[src/rtl/timer_pkg.sv]
// Shared types and constants for the programmable timer control stage.
package timer_pkg;

  // Timer control states.
  typedef enum logic [1:0] {
    IDLE = 2'd0,
    LOAD = 2'd1,
    RUN  = 2'd2,
    DONE = 2'd3
  } state_e;

  // Encodings of the latched mode bit.
  localparam logic MODE_ONESHOT  = 1'b0;
  localparam logic MODE_PERIODIC = 1'b1;

endpackage

[src/rtl/tick_gen.sv]
// Prescaler: counts RUN cycles and flags a tick every presc_q+1 cycles.
module tick_gen #(
  parameter int PW = 4
) (
  input  logic          clk,
  input  logic          rst,
  input  logic          clr,
  input  logic          run,
  input  logic [PW-1:0] presc_q,
  output logic          tick
);

  logic [PW-1:0] presc_cnt_q;
  logic [PW-1:0] presc_cnt_d;

  assign tick = run && (presc_cnt_q == presc_q);

  // Next prescaler count: clear outside RUN, wrap to zero on a tick.
  always_comb begin
    presc_cnt_d = presc_cnt_q;
    if (clr) begin
      presc_cnt_d = {PW{1'b0}};
    end else if (run) begin
      if (tick) begin
        presc_cnt_d = {PW{1'b0}};
      end else begin
        presc_cnt_d = presc_cnt_q + PW'(1);
      end
    end else begin
      presc_cnt_d = presc_cnt_q;
    end
  end

  // Prescaler count register.
  always_ff @(posedge clk or posedge rst) begin
    if (rst) begin
      presc_cnt_q <= {PW{1'b0}};
    end else begin
      presc_cnt_q <= presc_cnt_d;
    end
  end

endmodule

[src/rtl/timer_ctrl.sv]
// Timer control stage: arms, prescales and reloads an external up-counter and
// pulses expired once per terminal tick.
import timer_pkg::*;

module timer_ctrl #(
  parameter int WIDTH = 5,
  parameter int PW    = 4
) (
  input  logic             clk,
  input  logic             rst,
  input  logic             start,
  input  logic             stop,
  input  logic             mode,
  input  logic [WIDTH-1:0] reload_val,
  input  logic [WIDTH-1:0] period,
  input  logic [PW-1:0]    presc,
  input  logic [WIDTH-1:0] cnt_val,
  output logic             load,
  output logic             enab,
  output logic [WIDTH-1:0] cnt_in,
  output logic             expired,
  output logic             busy,
  output logic             done
);

  state_e           state_q;
  logic             mode_q;
  logic [WIDTH-1:0] reload_q;
  logic [WIDTH-1:0] period_q;
  logic [PW-1:0]    presc_q;
  logic             expired_q;

  logic             tick;
  logic             term;
  logic             in_run;
  logic             presc_clr;

  assign in_run    = (state_q == RUN);
  assign presc_clr = !in_run;
  assign term      = tick && (cnt_val == period_q);
  assign cnt_in    = reload_q;
  assign expired   = expired_q;

  tick_gen #(.PW(PW)) u_tick_gen (
    .clk     (clk),
    .rst     (rst),
    .clr     (presc_clr),
    .run     (in_run),
    .presc_q (presc_q),
    .tick    (tick)
  );

  // Counter strobes and status; stop masks every strobe in the same cycle.
  always_comb begin
    load = 1'b0;
    enab = 1'b0;
    busy = 1'b0;
    done = 1'b0;
    case (state_q)
      IDLE: begin
        busy = 1'b0;
      end
      LOAD: begin
        busy = 1'b1;
        if (stop) begin
          load = 1'b0;
        end else begin
          load = 1'b1;
        end
      end
      RUN: begin
        busy = 1'b1;
        if (stop) begin
          load = 1'b0;
          enab = 1'b0;
        end else if (term) begin
          load = (mode_q == MODE_PERIODIC);
          enab = 1'b0;
        end else begin
          load = 1'b0;
          enab = tick;
        end
      end
      DONE: begin
        done = 1'b1;
      end
      default: begin
        busy = 1'b0;
      end
    endcase
  end

  // Control FSM with configuration capture on each accepted start.
  always_ff @(posedge clk or posedge rst) begin
    if (rst) begin
      state_q  <= IDLE;
      mode_q   <= 1'b0;
      reload_q <= {WIDTH{1'b0}};
      period_q <= {WIDTH{1'b0}};
      presc_q  <= {PW{1'b0}};
    end else begin
      case (state_q)
        IDLE: begin
          if (start && !stop) begin
            mode_q   <= mode;
            reload_q <= reload_val;
            period_q <= period;
            presc_q  <= presc;
            state_q  <= LOAD;
          end else begin
            state_q  <= IDLE;
          end
        end
        LOAD: begin
          if (stop) begin
            state_q <= IDLE;
          end else begin
            state_q <= RUN;
          end
        end
        RUN: begin
          if (stop) begin
            state_q <= IDLE;
          end else if (term && (mode_q == MODE_ONESHOT)) begin
            state_q <= DONE;
          end else begin
            state_q <= RUN;
          end
        end
        DONE: begin
          if (stop) begin
            state_q <= IDLE;
          end else if (start) begin
            mode_q   <= mode;
            reload_q <= reload_val;
            period_q <= period;
            presc_q  <= presc;
            state_q  <= LOAD;
          end else begin
            state_q  <= DONE;
          end
        end
        default: begin
          state_q <= IDLE;
        end
      endcase
    end
  end

  // Expiry pulse follows an unaborted terminal tick by one cycle.
  always_ff @(posedge clk or posedge rst) begin
    if (rst) begin
      expired_q <= 1'b0;
    end else begin
      expired_q <= in_run && term && !stop;
    end
  end

endmodule

[config.mk]
export PLATFORM = asap7
export DESIGN_NAME = timer_ctrl
export DESIGN_NICKNAME = d
export VERILOG_FILES = /design/src/rtl/timer_pkg.sv /design/src/rtl/tick_gen.sv /design/src/rtl/timer_ctrl.sv
export SDC_FILE = /design/constraint.sdc
export NUM_CORES = 1
export LEC_CHECK = 0
export BUFFER_PORTS_ARGS = -buffer_cell BUFx4_ASAP7_75t_R
export CAP_MARGIN = 20
export CORE_MARGIN = 1
export CORE_UTILIZATION = 59
export CORNER = TC
export CTS_BUF_LIST = BUFx4_ASAP7_75t_R BUFx8_ASAP7_75t_R
export DETAILED_ROUTE_END_ITERATION = 10
export PLACE_DENSITY = 0.87
export SKIP_LAST_GASP = 1
export SLEW_MARGIN = 10
export SYNTH_ARGS = -nofsm -noshare
export SYNTH_HDL_FRONTEND = slang
export SYNTH_SLANG_ARGS = --single-unit
[constraint.sdc]
# times in ps, capacitances in fF
create_clock -name clk -period 349 [get_ports clk]
set_input_delay 0 -clock clk [delete_from_list [all_inputs] [get_ports clk]]
set_output_delay 0 -clock clk [all_outputs]
set_load 0.5 [all_outputs]
# After elaboration in Yosys (flattened, before gate mapping)
# Cells that the tools add are included.
classes:
  add_sub_neg: 1
  eq_ne: 8
  bitwise_logic: 1
  muxes: 34
  reduce_logical: 11
ops:
  columns: ["op", "n"]
  rows:
  - ["5-bit two-way mux", 6]
  - ["4-bit two-way mux", 5]
  - ["5-bit one-hot mux with 2 select lines", 2]
  - ["1-bit two-way mux", 13]
  - ["2-bit two-way mux", 4]
  - ["2-bit one-hot mux with 4 select lines", 1]
  - ["4-bit one-hot mux with 2 select lines", 1]
  - ["1-bit logical AND", 6]
  - ["2-bit inequality test, second input constant", 3]
  - ["5-bit equality test", 1]
  - ["4-bit by 1-bit adder with 4-bit output, second input constant", 1]
  - ["2-bit equality test, second input constant", 2]
  - ["4-bit equality test", 1]
  - ["1-bit one-hot mux with 2 select lines", 2]
  - ["4-bit AND reduction", 1]
  - ["2-bit by 1-bit equality test with 1-bit output, second input constant", 1]
  - ["2-bit zero test", 1]
  - ["2-bit nonzero test", 1]
  - ["2-bit OR reduction", 1]
  - ["1-bit zero test", 1]
  - ["1-bit NOT", 1]
word_totals:
  elab_cells: 62
  out_inout_bits: 10
  inputBits: 24
  ff_bits: 22

# Depth between registers and ports, before layout
# Gate-level depths: netlist of run 1.
logic_depth:
  depth_word: 7
  mapped_depth: 6
  depth_no_buf: 4

# Cells and area by module
# Synthesis of run 1 repeated with hierarchy kept, for this count alone.
unflattened:
  hier_cells: 142
  area_unflattened_um2: 19.362
modules_own_cells:
  columns: ["mod", "cells_each", "n_inst", "seq_area_each_um2", "area_each_um2"]
  rows:
  - ["timer_ctrl", 101, 1, 6.823, 14.463]
  - ["tick_gen", 41, 1, 1.516, 4.899]

# Least setup slack after synthesis of run 1
# No wires, ideal clock.
synth_timing:
  path_type: "reg2reg"
  startpoint: "register state_q[0]"
  endpoint: "register period_q[0]"
  n_path_buf: 1
  required_time_ps: 330.2
  synth_period_minus_slack_ps: 229.7
  setup_slack_ps: 119.3
  setup_ps: 18.8
  arrival_ps: 210.9
  path_stages_with_launch: 6
  path_cell_list: "DFFASRHQNx1 XOR2x2 OR3x2 BUFx6f NAND2x1 OA21x2"
synth_between:
  elab_chain_cells: 3
  word_cells_on_any_way: 8
  cone_classes: "eq/ne: 4; mux: 1; reduce/logical: 3"
synth_rtl:
  columns: ["item", "line_no", "source"]
  rows:
  - ["start, declared", "timer_ctrl.sv:26", "state_e state_q;"]
  - ["start signal, assigned", "timer_ctrl.sv:96", "state_q <= IDLE;"]
  - ["start signal, assigned", "timer_ctrl.sv:109", "state_q <= LOAD;"]
  - ["start signal, assigned", "timer_ctrl.sv:111", "state_q <= IDLE;"]
  - ["2-bit equality test / 2-bit zero test (equally long branches)", "timer_ctrl.sv:102", "case (state_q)"]
  - ["2-bit inequality test (no source line) / 2-bit nonzero test (equally long branches)", null, null]
  - ["4-bit AND reduction (no source line)", null, null]
  - ["end signal, assigned", "timer_ctrl.sv:99", "period_q <= {WIDTH{1'b0}};"]
  - ["end signal, assigned", "timer_ctrl.sv:107", "period_q <= period;"]
  - ["end signal, assigned", "timer_ctrl.sv:136", "period_q <= period;"]
  - ["end, declared", "timer_ctrl.sv:29", "logic [WIDTH-1:0] period_q;"]
# Several ways; a longest one is shown, not always the timed one.
# A chain may end at the register's enable or synchronous reset.

# Worst setup path in the final report of run 1
layout_timing:
  startpoint: "register u_tick_gen.presc_cnt_q[0]"
  endpoint: "output load"
layout_between:
  elab_chain_cells: 6
layout_rtl:
  columns: ["item", "line_no", "source"]
  rows:
  - ["start, declared", "tick_gen.sv:13", "logic [PW-1:0] presc_cnt_q;"]
  - ["start signal, assigned", "tick_gen.sv:37", "presc_cnt_q <= {PW{1'b0}};"]
  - ["start signal, assigned", "tick_gen.sv:39", "presc_cnt_q <= presc_cnt_d;"]
  - ["4-bit equality test", "tick_gen.sv:16", "assign tick = run && (presc_cnt_q == presc_q);"]
  - ["1-bit logical AND", "tick_gen.sv:16", null]
  - ["1-bit logical AND", "timer_ctrl.sv:40", "assign term = tick && (cnt_val == period_q);"]
  - ["1-bit two-way mux", "timer_ctrl.sv:76", "end else if (term) begin"]
  - ["1-bit two-way mux", "timer_ctrl.sv:73", "if (stop) begin"]
  - ["1-bit one-hot mux with 2 select lines", "timer_ctrl.sv:59", "case (state_q)"]
  - ["end, declared", "timer_ctrl.sv:18", "output logic load,"]
# No other way between the ends.

==> results of run 1 <==
## worst max-delay path: stages (launching register included)
cell and delay (ps):
DFFASRHQNx1 81, XOR2x2 35, OR4x1 54, NOR3x2 20
AO32x2 31, BUFx4 23
## kinds of logic after synthesis
group,Yosys count,synth area share [%]
flip-flops,22,50.6
AND/OR/NAND/NOR,31,18.0
AO/OA/AOI/OAI,20,13.1
buffers and inverters,16,6.37
XOR/XNOR,12,11.7
other,1,0.265
## layout by cell type, fill, tap and decap left out
cell         Yosys  final
BUFx4            0     36
BUFx2            0     36
DFFASRHQNx1     22     22
TIEHIx1          1     22
NAND2x1         16     16
OA21x2          15     15
INVx1           12     12
XOR2x2           7      7
XNOR2x2          5      5
AND2x2           5      5
OR3x1            2      2
NOR2x1           2      2
AND3x1           2      2
OR3x2            1      1
OR5x1            1      1
OR4x1            1      1
NOR3x2           1      1
AO21x1           1      1
AO32x1           1      1
OAI21x1          1      1
AOI211x1         1      1
AO32x2           1      1
INVx3            0      1
## routing by layer
layer / routed length, um / part of all wire (%)
M4: 23 / 6.6
M5: 24 / 6.9
M7: 0 / 0
M6: 0 / 0
M2: 99 / 28
M3: 202 / 58
## where the power goes
group | switching [mW] | internal, mW
Sequential | 0.0125 | 0.0775
Combinational | 0.0238 | 0.0461
Clock | 0.0238 | 0.0168
Total | 0.0601 | 0.140
## registers in the layout, summed over array words and instances, names as in the netlist
| name | count |
|---|---|
| cnt_in | 5 |
| period_q | 5 |
| presc_q | 4 |
| u_tick_gen.presc_cnt_q | 4 |
| state_q | 2 |
| expired | 1 |
| mode_q | 1 |
## Yosys cell counts
master | number | share of area [%]
AO21x1 | 1 | 0.53
AO32x1 | 1 | 0.71
OAI21x1 | 1 | 0.71
OA21x2 | 15 | 9.3
AO32x2 | 1 | 0.80
NOR3x2 | 1 | 1.8
BUFx3 | 1 | 0.53
BUFx6f | 3 | 2.7
AND3x1 | 2 | 1.1
AND2x2 | 5 | 2.7
XOR2x2 | 7 | 6.8
INVx1 | 12 | 3.2
OR4x1 | 1 | 0.62
NAND2x1 | 16 | 8.5
OR5x1 | 1 | 0.71
TIEHIx1 | 1 | 0.27
AOI211x1 | 1 | 1.1
DFFASRHQNx1 | 22 | 51
OR3x2 | 1 | 0.62
NOR2x1 | 2 | 1.1
XNOR2x2 | 5 | 4.9
OR3x1 | 2 | 1.1
## area by class of cell
type | instances | area (um2) | share of cell area, %
repair buffers | 69 | 5.99 | 24.6
flip-flops and latches | 22 | 8.34 | 34.2
well taps | 38 | 1.11 | 4.55
tie cells | 22 | 0.962 | 3.95
clock buffers | 3 | 0.306 | 1.26
multi-input cells | 63 | 7.06 | 29.0
inverters | 12 | 0.525 | 2.15
clock inverters | 1 | 0.0729 | 0.299
## through the flow
step / std cells / utilization [%]
final: 230 / 90.7
after global routing: 230 / 90.7
after CTS: 230 / 90.7
after detailed placement: 190 / 79.5
after global placement: 190 / 79.5
after floorplan: 123 / -
## repair_timing
action                                  in CTS  in global routing
hold endpoints to repair                    40                  0
endpoints found under the setup margin       0                  0
hold buffers                                36                  0
## worst max-delay path by stage
stage	slack, ps	from	cells after the start	endpoint
final	50	u_tick_gen.presc_cnt_q[0]	5	load
after global routing	42	u_tick_gen.presc_cnt_q[0]	5	load
after CTS	49	u_tick_gen.presc_cnt_q[0]	5	load
after floorplan	119	state_q[0]	5	period_q[0]
after detailed placement	70	state_q[1]	4	cnt_in[1]
after global placement	77	state_q[1]	4	period_q[2]
==> flow_summary_export.csv, run 1 <==
group,metric,value,unit
route,drc_errors,0,
global_routing,grt_max_degree,31,
timing,slew_violations,0,
placed_design,postPlaceCellArea,21.4,um2
floorplanning,io_pins,34,
timing,fin_tns_setup,0,ps
clocking,cts.clk_slew.worst_paths,25,ps
critical_path,cp.arrival,299,ps
timing,max_freq,3340,MHz
timing,worst_slack,50.0,ps
power,p_leak,17.5,nW
global_routing,grt.busiest_layer,"M3",
flow_run,max_cap_violations,0,
clocking,cts_max_level,1,
finish,drive_gt1_share,56.3,%
finish,area_delta_synth_final,47.7,%
status,status,"finished, final reports clean",
floorplanning,die_area,53.1,um2
critical_path,cp-start-kind,"flop",
global_routing,use_m2,15.4,%
critical_path,worstReg2RegEnd,"cnt_in[1]",
global_routing,grt_pass1_wl,583,um
clocking,cts_resized,0,
clocking,cts_tree,"built",
clocking,worstSkewPairLatency,54,ps
clocking,clockBufferDepth,2,
global_routing,grt_usage,9.08,%
yosys,synth_cell_types,22,
min_path,hold_depth,4,
timing,period_minus_slack,299,ps
yosys,yosys_warnings,1,
floorplanning,fp-row-count,19,
placed_design,post-place-ws,69.8,ps
clocking,clkSinkCount,22,
placed_design,dp_hpwl,219,um
finish,final_cell_area,24.4,um2
route,num_vias,1240,
floorplanning,initial_core_util,61.4,%
global_routing,grt_pass1_vias,1319,
critical_path,criticalPathCategory,"reg2out",
critical_path,crit_fanout,5,
floorplanning,coreArea,26.9,um2
global_routing,use_m3,21.5,%
yosys,synthCells,102,
timing,period_share,85.7,%
yosys,ys_seq_area_share,50.6,%
route,avgRoutedWirePerCell,1.52,um
critical_path,crit_required,349,ps
power,p_total,0.201,mW
power,irDropWorstVdd,4.57,mV
critical_path,r2r_start,"state_q[1]",
clocking,cts-root-buf,"BUFx4",
placed_design,place_congestion,0.496,
timing,fin_hold_ws,7.37,ps
timing,setup_viol,0,
timing,slew_headroom,43.2,%
min_path,hp-class,"in2reg",
clocking,cts-buffers-inserted,3,
placed_design,port_buffers,33,
critical_path,endpoint_kind,"output port",
critical_path,rr_worst_depth,4,
route,ant_nets,0,
finish,antennaDiodeCount,0,
timing,worst_pin_slew,182,ps
finish,finalNetCount,217,
yosys,syn_avg_cell_area,0.162,um2
route,routed_wl,349,um
timing,hold_viol,0,
timing,rsz0062_at_grt,"no",
route,drtPass1Iterations,2,
floorplanning,die_y,7.29,um
finish,fillers,80,
route,viasPerCell,5.39,
min_path,min_to,"period_q[3]",
yosys,synth-seq-cells,22,
power,power_density,8240,nW/um2
timing,clock_skew,3.11,ps
min_path,worstHoldStart,"period[3]",
route,first_iter_violations,17,
critical_path,r2r_setup_slack,61,ps
yosys,syn_area,16.5,um2
floorplanning,die_x,7.29,um
global_routing,overflow,0,
global_routing,m4_usage,2.76,%
clocking,postCtsSetupBuffers,0,
Note: power is estimated with default switching activity, not from simulation.
==> run 2: changes to the inputs <==
Settings changed: CORE_UTILIZATION 59 to 55, PLACE_DENSITY 0.87 to 0.82.
Clock period 349 ps to 279 ps, I/O delays scaled along.
==> flow_summary_export.csv, run 2 (same netlist as run 1, synthesis figures left out) <==
group,metric,value,unit
status,status,"finished with violations",
status,violations,"negative setup slack",
global_routing,grt_usage,9.63,%
timing,slew_violations,0,
placed_design,place_congestion,0.494,
critical_path,crit_required,279,ps
timing,setup_viol,1,
timing,slew_headroom,42.6,%
route,routed-wl-m4,44,um
critical_path,endpoint_kind,"output port",
global_routing,grt_pass1_vias,1425,
critical_path,crit_fanout,2,
critical_path,crit_buf_inv,1,
timing,period_minus_slack,284,ps
timing,clock_skew,2.54,ps
finish,finalNetCount,229,
critical_path,critical_path.slowest_cell,"DFFASRHQNx1",
floorplanning,die_area,55.9,um2
clocking,cts-root-buf,"BUFx4",
clocking,cts_tree,"built",
timing,max_freq,3520,MHz
finish,antennaDiodeCount,0,
critical_path,path_cells,"XNOR2x2 -> OR5x1 -> NOR3x2 -> AO32x2 -> BUFx6f",
clocking,worstSkewPairLatency,53,ps
floorplanning,fp-row-count,19,
power,p_seq_share,40.7,%
critical_path,critPathMaxStageDelay,66,ps
placed_design,post-place-ws,30.3,ps
floorplanning,die_x,7.48,um
placed_design,port_buffers,33,
power,p_sw,0.0777,mW
power,intPower,0.192,mW
route,avgRoutedWirePerCell,1.77,um
critical_path,cp-start-kind,"flop",
timing,worst_pin_slew,184,ps
critical_path,crit_family,"simple AND/OR/NAND/NOR gates",
clocking,clkSinkCount,22,
global_routing,grt_max_degree,30,
timing,period_share,102,%
power,irDropWorstVdd,7.68,mV
route,ant_nets,0,
min_path,hp-class,"in2reg",
placed_design,dp_hpwl,220,um
finish,area_delta_synth_final,55.0,%
route,dr_wl_m3,235,um
route,viasPerCell,5.67,
route,top_layer,"M5",
timing,rsz0062_at_grt,"yes",
power,p_comb_share,36.9,%
clocking,cts-buffers-inserted,3,
clocking,cts_max_level,1,
timing,worst_slack,-4.86,ps
route,num_vias,1372,
clocking,cts.clk_slew.worst_paths,25,ps
global_routing,grt_pass1_wl,682,um
route,drtPass1Iterations,2,
power,p_leak,19.7,nW
floorplanning,io_pins,34,
power,p_clk_share,22.4,%
finish,layout.cells.most_common,"BUFx2",
timing,hold_viol,0,
clocking,clockBufferDepth,2,
global_routing,overflow,0,
route,drc_errors,0,
flow_run,max_cap_violations,0,
timing,fin_tns_setup,-4.86,ps
finish,drive_gt1_share,58.8,%
floorplanning,coreArea,27.7,um2
floorplanning,die_y,7.48,um
route,wl_m2,127,um
floorplanning,initial_core_util,59.5,%
power,power_density,10600,nW/um2
power,p_total,0.270,mW
power,p_sw_share,28.7,%
route,first_iter_violations,23,
finish,final_cell_mix,"36 x BUFx2, 35 x BUFx4, 22 x DFFASRHQNx1, 22 x TIEHIx1, 16 x NAND2x1",
critical_path,criticalPathCategory,"reg2out",
route,routed_wl,428,um
critical_path,cp.arrival,284,ps
## run 2: what timing repair did
action                                  in CTS  in global routing
resized for setup                            2                  0
endpoints found under the setup margin       2                  2
endpoints found under the hold margin       39                  0
hold buffers                                36                  0
setup buffers                                7                  2
pin swaps                                    4                  2
## run 2: worst paths after layout
check | endpoint | slack [ps] | startpoint | depth (start not counted)
min in group asynchronous | state_q[1] | 13 | rst | 3
max in group asynchronous | u_tick_gen.presc_cnt_q[0] | 233 | rst | 3
worst min register to register | cnt_in[0] | 71 | cnt_in[0] | 2
worst max register to register | cnt_in[3] | 13 | state_q[1] | 4
worst min-delay path | cnt_in[1] | 8 | reload_val[1] | 4
worst max-delay path | load | -5 | period_q[1] | 5
## run 2: per-stage QoR
step	area [um2]	hold WS, ps	util [%]	std cells
final	25.6	8.48	92.3	242
after floorplan	17.4	-4.50	-	123
after detailed placement	21.6	22.5	78.1	193
after global routing	25.6	8.11	92.3	242
after global placement	21.6	22.3	78.1	193
after CTS	25.4	8.82	91.6	240
## run 2: metal layers
metal	vias up	GRT usage [%]
M6	0	0
M4	27	3.12
M2	715	17.8
M5	0	3.70
M1	505	-
M7	-	0
M3	125	22.0
## run 2: area by class of cell
type                       count  area [um2]
timing repair buffer          81        7.09
inverter                      12       0.525
fill                          72        2.14
tap                           38        1.11
multi-input combinational     63        7.06
sequential                    22        8.34
clock buffer                   4       0.481
tie                           22       0.962
## run 2: power groups by stage
stage,Clock (mW),Sequential (mW),Combinational (mW)
5_1_grt,0.0629,0.111,0.103
4_1_cts,0.0600,0.109,0.0960
3_3_place_gp,0,0.113,0.0782
3_5_place_dp,0,0.113,0.0796
2_1_floorplan,0,0.111,0.0584
6_report,0.0605,0.110,0.0997
## run 2: worst reg2reg max path, stage delays in order (launching register included)
cell and delay [ps]:
DFFASRHQNx1 68, XOR2x2 35, OR3x2 81, NAND2x1 41, OA21x2 28
